**config.mk**
```make
export PLATFORM = asap7
export DESIGN_NAME = seq_gen_flat
export DESIGN_NICKNAME = d
export VERILOG_FILES = /design/src/rtl/seq_pkg.sv /design/src/rtl/seq_gen_if.sv /design/src/rtl/seq_gen.sv /design/src/flat_wrapper.sv
export SDC_FILE = /design/constraint.sdc
export NUM_CORES = 1
export LEC_CHECK = 0
export BUFFER_PORTS_ARGS = -buffer_cell BUFx2_ASAP7_75t_R
export CAP_MARGIN = 20
export CORE_UTILIZATION = 56
export CORNER = TC
export CTS_CLUSTER_DIAMETER = 10
export DETAILED_ROUTE_END_ITERATION = 10
export PLACE_DENSITY_LB_ADDON = 0.08
export SYNTH_ARGS = -nofsm -noshare
export SYNTH_HDL_FRONTEND = slang
export SYNTH_SLANG_ARGS = --single-unit
```
**constraint.sdc**
```tcl
# times in ps, capacitances in fF
create_clock -name clk -period 400 [get_ports clk]
set_clock_uncertainty 20 [all_clocks]
set_input_delay 20 -clock clk [delete_from_list [all_inputs] [get_ports clk]]
set_output_delay 20 -clock clk [all_outputs]
set_load 0.5 [all_outputs]
```
**src/rtl/seq_pkg.sv**
```systemverilog
// ============================================================================
// Module      : seq_pkg
// Description : Shared definitions for the serial frame generator.
//               Holds the generator state enum and the completed-frame
//               counter type.
// Revision    : 1.0 - initial release
// ============================================================================
`default_nettype none

package seq_pkg;

    // Width of the completed-frame counter
    localparam int c_FRAME_CNT_W = 16;

    // Generator state. GUARD is only reachable when the guard gap is built in.
    typedef enum logic [1:0] {
        IDLE  = 2'd0,
        SEND  = 2'd1,
        GUARD = 2'd2
    } state_t;

    typedef logic [c_FRAME_CNT_W-1:0] frame_cnt_t;

endpackage : seq_pkg

`default_nettype wire

```
**src/rtl/seq_gen_if.sv**
```systemverilog
// ============================================================================
// Module      : seq_gen_if
// Description : Frame-request and serial-output bundle for seq_gen.
//               master : frame requester / bit-stream observer
//               slave  : the generator
//   in_valid  (m->s)  frame request valid
//   in_ready  (s->m)  generator can accept a frame
//   in_data   (m->s)  frame bits, bit len-1 sent first
//   in_len    (m->s)  number of bits to send (0..WIDTH, larger is clamped)
//   d         (s->m)  serial data bit
//   d_valid   (s->m)  d carries a driven bit this cycle
//   done      (s->m)  pulse on the last data bit of a frame
//   frame_cnt (s->m)  completed non-empty frame count
// Revision    : 1.0 - initial release
// ============================================================================
`default_nettype none

interface seq_gen_if
    import seq_pkg::*;
#(
    parameter int WIDTH = 8
) ();

    localparam int LW = $clog2(WIDTH) + 1;

    logic             in_valid;
    logic             in_ready;
    logic [WIDTH-1:0] in_data;
    logic [LW-1:0]    in_len;
    logic             d;
    logic             d_valid;
    logic             done;
    frame_cnt_t       frame_cnt;

    modport master (
        output in_valid,
        output in_data,
        output in_len,
        input  in_ready,
        input  d,
        input  d_valid,
        input  done,
        input  frame_cnt
    );

    modport slave (
        input  in_valid,
        input  in_data,
        input  in_len,
        output in_ready,
        output d,
        output d_valid,
        output done,
        output frame_cnt
    );

endinterface : seq_gen_if

`default_nettype wire

```
**src/rtl/seq_gen.sv**
```systemverilog
// ============================================================================
// Module      : seq_gen
// Description : Serial frame generator. Accepts a frame (data + length) on a
//               valid/ready handshake and shifts the bits out MSB-of-frame
//               first, one per clock, on d/d_valid. done pulses with the last
//               bit and frame_cnt counts completed non-empty frames.
//   clk       rising-edge clock
//   reset     asynchronous, active-high reset
//   bus       seq_gen_if.slave (handshake, serial output, frame count)
// Config      : define SEQ_GEN_GUARD_EN to append GUARD_BITS zero bits
//               (d=0, d_valid=1) after every non-empty frame.
// Revision    : 1.0 - initial release
// ============================================================================
`default_nettype none

module seq_gen
    import seq_pkg::*;
#(
    parameter int WIDTH      = 8,
    parameter int GUARD_BITS = 3
) (
    input  wire logic clk,
    input  wire logic reset,
    seq_gen_if.slave  bus
);

    localparam int            LW          = $clog2(WIDTH) + 1;
    localparam logic [LW-1:0] c_WIDTH_LEN = LW'(WIDTH);
    localparam logic [LW-1:0] c_ONE       = LW'(1);

    // Elaboration-time range checks on the parameters
    if (WIDTH < 2 || WIDTH > 32) begin : g_bad_width
        $error("seq_gen: WIDTH must be in 2..32");
    end
    if (GUARD_BITS < 1 || GUARD_BITS > 15) begin : g_bad_guard
        $error("seq_gen: GUARD_BITS must be in 1..15");
    end

    state_t           r_state;
    state_t           w_state_nxt;
    logic [WIDTH-1:0] r_shift;
    logic [LW-1:0]    r_bit_cnt;
    frame_cnt_t       r_frame_cnt;
    logic [LW-1:0]    w_len;
    logic [LW-1:0]    w_shamt;
    logic             w_accept;
    logic             w_last_bit;

    // Oversized requests are clamped to the register width
    assign w_len      = (bus.in_len > c_WIDTH_LEN) ? c_WIDTH_LEN : bus.in_len;
    // Left-justify the frame so the first bit to send sits in the MSB
    assign w_shamt    = c_WIDTH_LEN - w_len;
    assign w_accept   = bus.in_valid && (r_state == IDLE);
    assign w_last_bit = (r_state == SEND) && (r_bit_cnt == c_ONE);

`ifdef SEQ_GEN_GUARD_EN
    localparam int            GW           = $clog2(GUARD_BITS + 1);
    localparam logic [GW-1:0] c_GUARD_LOAD = GW'(GUARD_BITS);

    logic [GW-1:0] r_guard_cnt;
    logic          w_guard_last;

    assign w_guard_last = (r_state == GUARD) && (r_guard_cnt == GW'(1));

    always_ff @(posedge clk or posedge reset) begin
        if (reset) begin
            r_guard_cnt <= '0;
        end else if (w_last_bit) begin
            r_guard_cnt <= c_GUARD_LOAD;
        end else if (r_state == GUARD) begin
            r_guard_cnt <= r_guard_cnt - GW'(1);
        end
    end
`endif

    // State register
    always_ff @(posedge clk or posedge reset) begin
        if (reset) begin
            r_state <= IDLE;
        end else begin
            r_state <= w_state_nxt;
        end
    end

    // Next state and outputs; d is forced low whenever d_valid is low
    always_comb begin
        w_state_nxt  = r_state;
        bus.in_ready = 1'b0;
        bus.d        = 1'b0;
        bus.d_valid  = 1'b0;
        bus.done     = 1'b0;
        case (r_state)
            IDLE: begin
                bus.in_ready = 1'b1;
                // A zero-length request is consumed without leaving IDLE
                if (w_accept && (w_len != '0)) begin
                    w_state_nxt = SEND;
                end
            end
            SEND: begin
                bus.d       = r_shift[WIDTH-1];
                bus.d_valid = 1'b1;
                bus.done    = w_last_bit;
                if (w_last_bit) begin
`ifdef SEQ_GEN_GUARD_EN
                    w_state_nxt = GUARD;
`else
                    w_state_nxt = IDLE;
`endif
                end
            end
`ifdef SEQ_GEN_GUARD_EN
            GUARD: begin
                bus.d_valid = 1'b1;
                if (w_guard_last) begin
                    w_state_nxt = IDLE;
                end
            end
`endif
            default: begin
                w_state_nxt = IDLE;
            end
        endcase
    end

    // Datapath: shift register, remaining-bit counter, frame counter.
    // Inputs are only sampled on the accept cycle, so later changes on the
    // request side cannot disturb a frame in flight.
    always_ff @(posedge clk or posedge reset) begin
        if (reset) begin
            r_shift     <= '0;
            r_bit_cnt   <= '0;
            r_frame_cnt <= '0;
        end else if (w_accept) begin
            r_shift   <= bus.in_data << w_shamt;
            r_bit_cnt <= w_len;
        end else if (r_state == SEND) begin
            r_shift   <= r_shift << 1;
            r_bit_cnt <= r_bit_cnt - c_ONE;
            if (w_last_bit) begin
                r_frame_cnt <= r_frame_cnt + 16'd1;
            end
        end
    end

    assign bus.frame_cnt = r_frame_cnt;

endmodule : seq_gen

`default_nettype wire

```
**src/flat_wrapper.sv**
```systemverilog
// flat-port wrapper written by rule: the top's interface ports become plain ports
module seq_gen_flat import seq_pkg::*;
#(
    parameter int WIDTH      = 8,
    parameter int GUARD_BITS = 3
)
  (clk, reset, bus_in_valid, bus_in_data, bus_in_len, bus_in_ready, bus_d, bus_d_valid, bus_done, bus_frame_cnt);
  seq_gen_if #(.WIDTH(WIDTH)) bus_i ();
  input  wire logic clk;
  input  wire logic reset;
  input wire logic [$bits(bus_i.in_valid)-1:0] bus_in_valid;
  input wire logic [$bits(bus_i.in_data)-1:0] bus_in_data;
  input wire logic [$bits(bus_i.in_len)-1:0] bus_in_len;
  output wire logic [$bits(bus_i.in_ready)-1:0] bus_in_ready;
  output wire logic [$bits(bus_i.d)-1:0] bus_d;
  output wire logic [$bits(bus_i.d_valid)-1:0] bus_d_valid;
  output wire logic [$bits(bus_i.done)-1:0] bus_done;
  output wire logic [$bits(bus_i.frame_cnt)-1:0] bus_frame_cnt;
  assign bus_i.in_valid = bus_in_valid;
  assign bus_i.in_data = bus_in_data;
  assign bus_i.in_len = bus_in_len;
  assign bus_in_ready = bus_i.in_ready;
  assign bus_d = bus_i.d;
  assign bus_d_valid = bus_i.d_valid;
  assign bus_done = bus_i.done;
  assign bus_frame_cnt = bus_i.frame_cnt;
  seq_gen #(.WIDTH(WIDTH), .GUARD_BITS(GUARD_BITS)) u_core (.clk(clk), .reset(reset), .bus(bus_i));
endmodule
```
# After elaboration in Yosys (flattened, before gate mapping)

Cells that the tools add are included.

Bits in writable memories: 0
Register bits: 30
Memory bits (read-only): 0
Input port bits: 15
Memories: 0
Bits in latches: 0

Eq/ne operators: 4
Mux-type cells: 12
Multiply operators: 0
Order comparisons: 1
Bitwise logic cells: 1
Shift-type cells: 1
Reductions and logical operators: 8
Div/mod/pow operators: 0
Add/subtract/negate cells: 3

Operators with widths:

| kind                                                                     | number |
|---|---|
| 16-bit by 1-bit adder with 16-bit output (second input constant)         | 1 |
| 8-bit 2-to-1 mux                                                         | 2 |
| 4-bit 2-to-1 mux                                                         | 3 |
| 8-bit by 4-bit << shifter with 8-bit output                              | 1 |
| 4-bit by 1-bit == test with 1-bit output (second input constant)         | 1 |
| 4-bit greater-than comparator (second input constant)                    | 1 |
| 1-bit 2-to-1 mux                                                         | 4 |
| 2-bit 2-to-1 mux                                                         | 2 |
| 2-bit case mux with 2 select lines                                       | 1 |
| 4-bit nonzero test                                                       | 1 |
| 4-bit by 1-bit subtractor with 4-bit output (second input constant)      | 1 |
| 4-bit subtractor (first input constant)                                  | 1 |
| 1-bit logical AND                                                        | 3 |
| 3-bit AND reduction                                                      | 1 |
| 2-bit by 1-bit == test with 1-bit output (second input constant)         | 1 |
| 2-bit zero test                                                          | 1 |
| 2-bit by 1-bit inequality test with 1-bit output (second input constant) | 1 |
| 2-bit inequality test (second input constant)                            | 1 |
| 2-bit AND reduction                                                      | 1 |
| 2-bit nonzero test                                                       | 1 |
| 1-bit inverter                                                           | 1 |

# Depth between registers and ports, before layout

Gate-level depths: netlist of the first run.

Depth in word-level cells: 6
Mapped depth: 7
Gate-level depth less buffers: 5

# Least setup slack after synthesis of the first run

No wires, ideal clock.

Path kind: register to register
Start: register u_core.r_bit_cnt[1]
End: register u_core.r_frame_cnt[15], in the netlist u_core.bus.frame_cnt[15]
Data arrival time: 255.9 ps
Stages on the path, launching flop included: 7
Period minus slack after synthesis: 299.9 ps
Setup slack: 100.1 ps
Cells stage by stage: DFFASRHQNx1 NAND2x1 OR5x1 BUFx3 OR4x1 OR3x1 XNOR2x1

Cells in the longest elaborated chain, start to end: 3

RTL lines:

| what                                     | RTL line       | source |
|---|---|---|
| start, declared                          | seq_gen.sv:42  | `logic [LW-1:0] r_bit_cnt;` |
| start signal, assigned                   | seq_gen.sv:136 | `r_bit_cnt <= w_len;` |
| start signal, assigned                   | seq_gen.sv:139 | `r_bit_cnt <= r_bit_cnt - c_ONE;` |
| 4-bit by 1-bit == test with 1-bit output | seq_gen.sv:54  | `assign w_last_bit = (r_state == SEND) && (r_bit_cnt == c_ONE);` |
| 1-bit logical AND                        | seq_gen.sv:54  |  |
| 3-bit AND reduction (no source line)     | --             |  |
| end signal, assigned                     | seq_gen.sv:141 | `r_frame_cnt <= r_frame_cnt + 16'd1;` |
| end, declared                            | seq_gen.sv:43  | `frame_cnt_t r_frame_cnt;` |

Every way passes these cells.
A chain may end at the register's enable or synchronous reset.

# Final worst setup path of the first run

Start: register u_core.r_bit_cnt[1]
End: register u_core.r_frame_cnt[12], in the netlist u_core.bus.frame_cnt[12]

The elaborated chain is that of the path after synthesis.

==> metrics.yaml, run 1 <==
yosys:
  yosys-top-cells-count: "29 x DFFASRHQNx1, 25 x INVx1, 13 x NOR2x1, 13 x OR3x1, 13 x XNOR2x2"
  yosys_warnings: 1
  yosysMostFrequentCell: "DFFASRHQNx1"
  synth_comb_area_leader: "simple AND/OR/NAND/NOR gates"
  synthAdderAreaFrac_pct: 0
  yosys_register_bits: 29
  synth_compound_area_share_pct: 19.0
  synth-async-reset-ratio_pct: 100
  synthTopCellsByArea: "DFFASRHQNx1 42%, XNOR2x2 8.0%, NOR2x1 4.4%"
  ys.flop_type: "DFFASRHQNx1"
  syn_inst: 184
  yosysSeqAreaShare_pct: 42.4
  synth.avg_cell_area_um2: 0.141
  synthSimpleGateAreaFrac_pct: 21.1
  synth_xor_area_share_pct: 10.7
  synth_area_leader_cell: "DFFASRHQNx1"
  syn-cell-area_um2: 26.0
  synthDistinctLibCells: 27
  synth_top_area_share_pct: 42.4
layout:
  ff_latch_area_um2: 11.0
  multi_input_area_um2: 13.2
  diodes: 0
  nFillCells: 247
  syn_to_final_growth_pct: 23.9
  drive_gt1_share_pct: 36.2
  nNetsFinal: 271
placed_design:
  hpwlAfterDp_um: 347
  dpl_worst_slack_ps: 85.6
  portBuffers: 34
  gp_congestion: 0.509
critical_path:
  crit_arrival_ps: 329
  crit_family: "simple AND/OR/NAND/NOR gates"
  crit_type: "reg -> reg"
  cp_max_fo: 7
  start_kind: "flip-flop"
  critPathRequiredTime_ps: 411
  slowest_stage: "DFFASRHQNx1"
  crit_buf_inv: 0
  end_kind: "flip-flop"
  r2r_slack_ps: 81
  slowest_delay_ps: 80
  worstPathCellList: "NAND2x1, OR5x1, OR3x1, OR4x1, XNOR2x1"
detailed_routing:
  drt_pass1_iterations: 2
  m4_length_um: 42
  wire_per_inst_um: 1.46
  drc_errors: 0
  ant_nets: 0
  vias: 1876
  viasPerCell: 6.15
  route.layer.m2.wl_um: 163
  route.m3.wl_um: 225
  drt_iter0_drc: 23
  wl_um: 445
floorplanning:
  die_area_um2: 77.6
  rows: 24
  initial_core_util_pct: 59.3
  core_um2: 43.7
  chipWidth_um: 8.81
  die_y_um: 8.81
  io_pins: 35
timing:
  setup_viol: 0
  max_freq_mhz: 3140
  worst_slew_pin_slew_ps: 234
  setup_slack_ps: 81.4
  tns_ps: 0
  finalHoldViolations: 0
  rsz0062_at_grt: "false"
  slew_headroom_pct: 26.8
  drv_slew: 0
  fin_crit_ps: 319
  timing.final.crit_share_pct: 79.7
clock_tree:
  cts.sinks: 29
  root_buffer: "BUFx2"
  clk_latency_ps: 49
  cts_setup_buffers: 0
  clockBufferDepth: 2
  cts_tree: "done"
  htree_levels: 2
  clk_transition_reported_paths_ps: 28
  numCtsBuffers: 5
outcome:
  status: "complete, no violations"
hold_path:
  hp-class: "in -> async"
global_route:
  grtUsageTotal_pct: 7.34
  grt_start_max_net_pins: 30
  grt_overflow: 0
  grt_pass1_vias: 1758
  grt_pass1_wl_um: 740
power:
  p_leak_nw: 22.8
  powerDensity_nw_per_um2: 9820
  ir_drop_uv: 2030
job:
  max_cap_violations: 0
==> path summary, 6_finish.rpt <==
kind	startpoint	end	cells after the start
worst max-delay path	u_core.r_bit_cnt[1]$_DFFE_PP0P_	u_core.bus.frame_cnt[12]$_DFFE_PP0P_	5
worst min-delay path	reset	u_core.bus.frame_cnt[2]$_DFFE_PP0P_	2
worst max register to register	u_core.r_bit_cnt[1]$_DFFE_PP0P_	u_core.bus.frame_cnt[12]$_DFFE_PP0P_	5
worst min register to register	u_core.bus.frame_cnt[15]$_DFFE_PP0P_	u_core.bus.frame_cnt[15]$_DFFE_PP0P_	2
max in group asynchronous	reset	u_core.bus.frame_cnt[11]$_DFFE_PP0P_	2
min in group clk	bus_in_len[3]	u_core.r_state[0]$_DFFE_PP0P_	4
==> placed cells by master, fill, tap and decap left out, types with 7 or more instances in the layout <==
cell	Yosys	final
OR3x1	13	13
AND2x2	7	7
DFFASRHQNx1	29	29
INVx1	25	25
TIEHIx1	1	29
NOR2x1	13	13
OA21x2	11	11
OAI21x1	7	7
AO21x1	10	10
XNOR2x2	13	13
AND3x1	8	8
BUFx2	5	49
==> flip-flops by register name, summed over array words and instances, names as in the netlist <==
name / count
u_core.bus.frame_cnt: 16
u_core.r_shift: 8
u_core.r_bit_cnt: 4
u_core.r_state: 1
==> per-layer routing <==
metal | part of all wire (%) | GRT usage (%) | vias up
M7 | 0 | 0 | -
M6 | 0 | 0 | 0
M5 | 3.1 | 2.58 | 0
M4 | 9.4 | 3.38 | 14
M3 | 51 | 14.6 | 89
M2 | 37 | 15.3 | 1035
M1 | - | - | 738
==> per-stage QoR <==
step	hold WS [ps]	instances	area, um2	power [mW]	util [%]
4_1_cts	0.397	304	32.1	0.316	73.4
6_report	5.42	305	32.2	0.316	73.5
2_1_floorplan	10.9	212	27.2	0.225	-
3_3_place_gp	35.9	287	30.5	0.246	69.8
5_1_grt	8.87	305	32.2	0.327	73.5
3_5_place_dp	35.5	287	30.5	0.247	69.8
==> cell type report <==
cell class                 count  share of cell area (%)
clock buffer                   8                    2.86
inverter                      25                    3.40
multi-input combinational    121                    41.0
sequential                    29                    34.2
tap                           48                    4.35
tie                           29                    3.94
timing repair buffer          45                    10.2
==> what timing repair did <==
| action | CTS | global route |
|---|---|---|
| hold buffers | 9 | 1 |
| resized for setup | 0 | 0 |
| hold endpoints to repair | 7 | 1 |
==> power by group <==
group          switching [mW]  internal [mW]
Sequential             0.0229         0.0961
Clock                  0.0286         0.0397
Combinational          0.0583         0.0701
Total                   0.110          0.206
==> kinds of logic after synthesis <==
kind of cell	after synthesis
compound gates	44
xor+xnor	17
other cells	1
buf+inv	33
simple gates	60
flops	29
No activity file was read; power rests on OpenSTA's default activity.
==> run 2, diff against run 1 <==
--- a/config.mk
+++ b/config.mk
@@ -5,9 +5,10 @@
 export SDC_FILE = /design/constraint.sdc
 export NUM_CORES = 1
 export LEC_CHECK = 0
+export ABC_AREA = 1
 export BUFFER_PORTS_ARGS = -buffer_cell BUFx2_ASAP7_75t_R
 export CAP_MARGIN = 20
-export CORE_UTILIZATION = 56
+export CORE_UTILIZATION = 58
 export CORNER = TC
 export CTS_CLUSTER_DIAMETER = 10
 export DETAILED_ROUTE_END_ITERATION = 10
==> constraint.sdc (replaced) <==
# times in ps, capacitances in fF
create_clock -name clk -period 320 [get_ports clk]
set_clock_uncertainty 20 [all_clocks]
set_input_delay 16 -clock clk [delete_from_list [all_inputs] [get_ports clk]]
set_output_delay 16 -clock clk [all_outputs]
set_load 0.5 [all_outputs]
==> metrics.yaml, run 2 <==
yosys:
  ys.flop_type: "DFFASRHQNx1"
  yosys_warnings: 1  # unchanged
  yosysSeqAreaShare_pct: 34.5  # -7.9 points
  synth_area_leader_cell: "DFFASRHQNx1"
  syn_inst: 245  # +33%
  synthDistinctLibCells: 32  # +19%
  syn-cell-area_um2: 31.9  # +23%
  yosys-top-cells-count: "39 x NAND2x1, 36 x INVx1, 29 x DFFASRHQNx1"
  synth_top_area_share_pct: 34.5  # -7.9 points
  yosysMostFrequentCell: "NAND2x1"
  yosys_register_bits: 29  # unchanged
  synth-async-reset-ratio_pct: 100  # unchanged
  synthTopCellsByArea: "DFFASRHQNx1 34%, NAND2x1 11%, XOR2x2 8.5%"
  synth.avg_cell_area_um2: 0.130  # -7.7%
layout:
  nFillCells: 321  # +30%
  ff_latch_area_um2: 11.0  # unchanged
  diodes: 0  # unchanged
  final_cell_mix: "48 x BUFx2, 39 x NAND2x1, 36 x INVx1, 29 x DFFASRHQNx1, 29 x TIEHIx1"
  drive_gt1_share_pct: 29.5  # -6.7 points
  largest_reg_flops: 16  # unchanged
  syn_to_final_growth_pct: 18.6
  mostFrequentLayoutCell: "BUFx2"
  nNetsFinal: 334  # +23%
  multi_input_area_um2: 17.9  # +35%
clock_tree:
  cts.sinks: 29  # unchanged
  root_buffer: "BUFx2"
  htree_levels: 2  # unchanged
  cts_tree: "done"
  cts_setup_buffers: 0  # unchanged
  numCtsBuffers: 5  # unchanged
  clockBufferDepth: 2  # unchanged
  clk_latency_ps: 49  # about the same
  clk_transition_reported_paths_ps: 27  # about the same
detailed_routing:
  vias: 2259  # +20%
  wire_per_inst_um: 1.47  # +1.1%
  wl_um: 550  # +24%
  drt_pass1_iterations: 2  # unchanged
  drc_errors: 0  # unchanged
  viasPerCell: 6.06  # -1.5%
  drt_iter0_drc: 39  # +70%
  ant_nets: 0  # unchanged
power:
  powerDensity_nw_per_um2: 10800  # +10%
  ir_drop_uv: 3260  # +61%
  p_leak_nw: 26.6  # +16%
placed_design:
  gp_congestion: 0.530  # +4.0%
  dpl_worst_slack_ps: 41.5  # -44.1 ps
  portBuffers: 34  # unchanged
  hpwlAfterDp_um: 435  # +25%
critical_path:
  start_kind: "flip-flop"
  crit_type: "reg -> reg"
  r2r_slack_ps: 34  # -47 ps
  end_kind: "flip-flop"
  critPathRequiredTime_ps: 343  # -68 ps
  crit_arrival_ps: 308  # -21 ps
  r2r_start: "u_core.r_bit_cnt[2]$_DFFE_PP0P_"
  timing.rr.end: "u_core.bus.frame_cnt[10]$_DFFE_PP0P_"
  cp_max_fo: 16  # +9
  ff2ff_path_depth: 6  # +1
global_route:
  grt_overflow: 0  # unchanged
  m4_usage_pct: 2.56  # -0.82 points
  grt_start_max_net_pins: 17  # -43%
  grtUsageTotal_pct: 8.19  # +0.85 points
  grt_pass1_wl_um: 925  # +25%
  grt_util_m2_pct: 15.1  # -0.19 points
  grt_util_m3_pct: 19.0  # +4.4 points
  busiest_layer: "M3"
  grt_pass1_vias: 2163  # +23%
timing:
  finalHoldViolations: 0  # unchanged
  fin_crit_ps: 286  # -33.0 ps
  max_freq_mhz: 3500  # +12%
  worst_slew_pin_slew_ps: 126  # -108 ps
  timing.final.crit_share_pct: 89.3  # +9.6 points
  slew_headroom_pct: 60.5  # +34 points
  drv_slew: 0  # unchanged
  tns_ps: 0  # unchanged
  setup_slack_ps: 34.4  # -47.0 ps
  rsz0062_at_grt: "false"
  setup_viol: 0  # unchanged
floorplanning:
  chipWidth_um: 9.42  # +6.9%
  initial_core_util_pct: 59.6  # +0.25 points
  rows: 27  # +13%
  core_um2: 53.5  # +22%
  die_area_um2: 88.7  # +14%
  die_y_um: 9.42  # +6.9%
  io_pins: 35  # unchanged
hold_path:
  holdPathStages: 6
  min_from: "bus_in_data[6]"
  hp-class: "in -> reg"
  holdPathEnd: "u_core.r_shift[6]$_DFFE_PP0P_"
job:
  max_cap_violations: 0  # unchanged
outcome:
  status: "complete, no violations"
## run 2: cell types whose count changed in the layout (fill, tap and decap cells not counted), sizes merged, moves of 6 or more
cell,before,now
AO21,10,17
AOI21,1,11
INV,25,41
NAND2,6,42
NOR2,13,28
OA21,11,1
OAI21,7,13
OR3,13,1
OR4,6,0
XNOR2,16,0
XOR2,1,17
## run 2: final cells by class
| class | instances | share of cell area (%) |
|---|---|---|
| tie cells | 29 | 3.35 |
| multi-input cells | 166 | 47.2 |
| well taps | 54 | 4.16 |
| flip-flops and latches | 29 | 29.1 |
| inverters | 41 | 5.36 |
| repair buffers | 47 | 9.25 |
| clock buffers | 7 | 1.62 |
## run 2: repair_timing
item                                   4_1_cts  5_1_grt
endpoints found under the hold margin       19        0
hold buffers                                 8        0
resized for setup                            0        0
## run 2: worst max-delay path by stage
stage,start,end,slack [ps],cells past startpoint
final,u_core.r_bit_cnt[2]$_DFFE_PP0P_,u_core.bus.frame_cnt[10]$_DFFE_PP0P_,34,6
after floorplan,u_core.bus.frame_cnt[3]$_DFFE_PP0P_,u_core.bus.frame_cnt[10]$_DFFE_PP0P_,60,7
after CTS,u_core.r_bit_cnt[2]$_DFFE_PP0P_,u_core.bus.frame_cnt[10]$_DFFE_PP0P_,38,6
after global placement,u_core.r_bit_cnt[0]$_DFFE_PP0P_,u_core.bus.frame_cnt[12]$_DFFE_PP0P_,46,6
after detailed placement,u_core.r_bit_cnt[0]$_DFFE_PP0P_,u_core.bus.frame_cnt[10]$_DFFE_PP0P_,41,6
after global routing,u_core.r_bit_cnt[2]$_DFFE_PP0P_,u_core.bus.frame_cnt[10]$_DFFE_PP0P_,26,6
## run 2: cell families (layout without fill, tap and decap cells)
family                    after synthesis  after routing  synth area share [%]
AOI/OAI and AO/OA                      52             52                  17.9
xor gates and xnor gates               17             17                  8.55
and+or+nand+nor                        97             97                  29.5
DFF                                    29             29                  34.5
buffers and inverters                  49             95                  9.41
other                                   1             29                 0.137
## run 2: stage by stage
step	cell area [um2]	hold slack (ps)	util [%]	cells	total power, mW
after floorplan	33.1	18.3	-	273	0.317
after global placement	36.6	28.4	68.4	358	0.345
after detailed placement	36.6	29.7	68.4	358	0.346
after CTS	37.8	0.307	70.7	373	0.411
after global routing	37.8	1.69	70.7	373	0.427
final	37.8	1.57	70.7	373	0.410
## run 2: critical path: stages, from the launching register on
cell,delay (ps)
DFFASRHQNx1,65
INVx1,19
OR3x1,38
NOR2x2,41
INVx2,49
NAND2x1,29
OAI21x1,16
## run 2: layer usage
layer	routed length [um]	share of wire, %	vias up
M1	-	-	890
M2	184	33	1243
M3	302	55	103
M4	47	8.5	23
M5	16	2.9	0
M6	0	0	0
M7	0	0	-
## run 2: power by group
group,internal [mW],leakage [nW],switching (mW)
registers,0.119,4.50,0.0214
clock network,0.0293,0.648,0.0352
logic,0.0925,21.4,0.113
==> run 3, diff against run 2 <==
--- a/config.mk
+++ b/config.mk
@@ -8,7 +8,7 @@
 export ABC_AREA = 1
 export BUFFER_PORTS_ARGS = -buffer_cell BUFx2_ASAP7_75t_R
 export CAP_MARGIN = 20
-export CORE_UTILIZATION = 58
+export CORE_UTILIZATION = 49
 export CORNER = TC
 export CTS_CLUSTER_DIAMETER = 10
 export DETAILED_ROUTE_END_ITERATION = 10
==> metrics.yaml, run 3 (synthesis results as in run 2) <==
layout:
  final_cell_mix: "51 x BUFx2, 39 x NAND2x1, 36 x INVx1, 29 x DFFASRHQNx1, 29 x TIEHIx1"
  drive_gt1_share_pct: 30.8  # +1.3 points
  ff_latch_area_um2: 11.0  # unchanged
  mostFrequentLayoutCell: "BUFx2"
  instances_no_fill: 383  # +2.7%
  largest_reg_flops: 16  # unchanged
  nNetsFinal: 339  # +1.5%
  multi_input_area_um2: 17.9  # unchanged
  syn_to_final_growth_pct: 20.5
  diodes: 0  # unchanged
  nFillCells: 384  # +20%
detailed_routing:
  drt_pass1_iterations: 2  # unchanged
  ant_nets: 0  # unchanged
  vias: 2203  # -2.5%
  drt_iter0_drc: 18  # -54%
  drc_errors: 0  # unchanged
  wl_um: 534  # -2.9%
  viasPerCell: 5.75  # -5.0%
  wire_per_inst_um: 1.39  # -5.4%
critical_path:
  end_kind: "primary output"
  cp_max_fo: 10  # -6
  critPathRequiredTime_ps: 284  # -59 ps
  crit_type: "reg -> out"
  worstPathCellList: "INVx1, OR3x1, NOR2x2, BUFx3, BUFx2"
  slowest_delay_ps: 66  # about the same
  start_kind: "flip-flop"
  crit_arrival_ps: 262  # -47 ps
  slowest_stage: "DFFASRHQNx1"
timing:
  setup_viol: 0  # unchanged
  max_freq_mhz: 3360  # -4.1%
  tns_ps: 0  # unchanged
  drv_slew: 0  # unchanged
  timing.final.crit_share_pct: 93.1  # +3.8 points
  slew_headroom_pct: 72.2  # +12 points
  fin_crit_ps: 298  # +12.2 ps
  hold_slack_ps: 2.16  # +0.592 ps
  worst_slew_pin_slew_ps: 88.8  # -37.5 ps
  finalHoldViolations: 0  # unchanged
  rsz0062_at_grt: "false"
global_route:
  grt_pass1_wl_um: 900  # -2.7%
  grt_overflow: 0  # unchanged
  grt_pass1_vias: 2094  # -3.2%
  grt_start_max_net_pins: 30  # +13
  grtUsageTotal_pct: 6.89  # -1.3 points
placed_design:
  place_inst: 363  # +1.4%
  hpwlAfterDp_um: 427  # -2.0%
  gp_congestion: 0.510  # -3.7%
  portBuffers: 34  # unchanged
clock_tree:
  cts_setup_buffers: 0  # unchanged
  root_buffer: "BUFx2"
  hold_buffers: 12  # +4
  clk_transition_reported_paths_ps: 30  # +3 ps
  numCtsBuffers: 5  # unchanged
  cts_tree: "done"
  clockBufferDepth: 2  # unchanged
  clk_latency_ps: 51  # about the same
  htree_levels: 2  # unchanged
  cts.sinks: 29  # unchanged
  cts-resized-gates: 0  # unchanged
power:
  power.switching_mw: 0.175  # +3.1%
  internal_power_mw: 0.247  # +2.5%
  ir_drop_uv: 2920  # -11%
  p_leak_nw: 27.2  # +2.3%
  combinationalPowerShare_pct: 49.5  # -0.5 points
  switching_share_pct: 41.4  # +0.14 points
  seq_power_share_pct: 33.4  # -0.8 points
  p_total_mw: 0.422  # +2.8%
  powerDensity_nw_per_um2: 11000  # +1.2%
  clockPowerShare_pct: 17.1  # +1.4 points
floorplanning:
  chipWidth_um: 10.1  # +6.9%
  core_um2: 62.6  # +17%
  die_area_um2: 101  # +14%
  io_pins: 35  # unchanged
  rows: 29  # +7.4%
  die_y_um: 10.1  # +6.9%
  initial_core_util_pct: 51.0  # -8.6 points
hold_path:
  hp-class: "in -> reg"
job:
  max_cap_violations: 0  # unchanged
outcome:
  status: "complete, no violations"
run 3: per-layer routing:
| layer | track usage [%] | routed length [um] | vias up |
|---|---|---|---|
| M7 | 0 | 0 | - |
| M1 | - | - | 901 |
| M5 | 2.24 | 18 | 0 |
| M3 | 14.9 | 275 | 73 |
| M4 | 2.39 | 37 | 18 |
| M2 | 13.9 | 203 | 1211 |
| M6 | 0 | 0 | 0 |
run 3: layout make-up:
class | instances | share of cell area (%)
tap | 58 | 4.40
sequential | 29 | 28.6
multi-input combinational | 166 | 46.5
clock buffer | 6 | 1.48
tie | 29 | 3.30
timing repair buffer | 52 | 10.1
inverter | 41 | 5.27
clock inverter | 2 | 0.379
run 3: final timing paths:
check	to	slack, ps	from	cells after the start
setup / recovery	bus_done	22	u_core.r_bit_cnt[2]$_DFFE_PP0P_	5
hold / removal	u_core.r_bit_cnt[3]$_DFFE_PP0P_	2	bus_in_valid	4
setup reg to reg	u_core.bus.frame_cnt[10]$_DFFE_PP0P_	44	u_core.bus.frame_cnt[3]$_DFFE_PP0P_	7
hold reg to reg	u_core.r_shift[0]$_DFFE_PP0P_	48	u_core.r_shift[0]$_DFFE_PP0P_	2
max in group asynchronous	u_core.r_bit_cnt[3]$_DFFE_PP0P_	244	reset	5
min in group asynchronous	u_core.bus.frame_cnt[2]$_DFFE_PP0P_	7	reset	5
run 3: worst max-delay path, delay by kind of cell, from the launching register on:
| family | cells | cell delay [ps] |
|---|---|---|
| buf+inv | 3 | 76 |
| simple gates | 2 | 68 |
| flops | 1 | 66 |
run 3: power groups by stage:
| stage | sequential (mW) | clock [mW] | combinational (mW) |
|---|---|---|---|
| global route | 0.143 | 0.0766 | 0.221 |
| floorplan | 0.140 | 0 | 0.177 |
| detailed placement | 0.144 | 0 | 0.205 |
| global placement | 0.144 | 0 | 0.203 |
| CTS | 0.141 | 0.0734 | 0.210 |
| finish | 0.141 | 0.0719 | 0.209 |
run 3: through the flow:
step / instance area [um2] / worst slack (ps) / util [%]
global route: 38.4 / 8.72 / 61.4
CTS: 38.4 / 19.0 / 61.4
floorplan: 33.1 / 60.3 / -
detailed placement: 36.8 / 47.5 / 58.9
finish: 38.4 / 22.1 / 61.4
global placement: 36.8 / 51.7 / 58.9
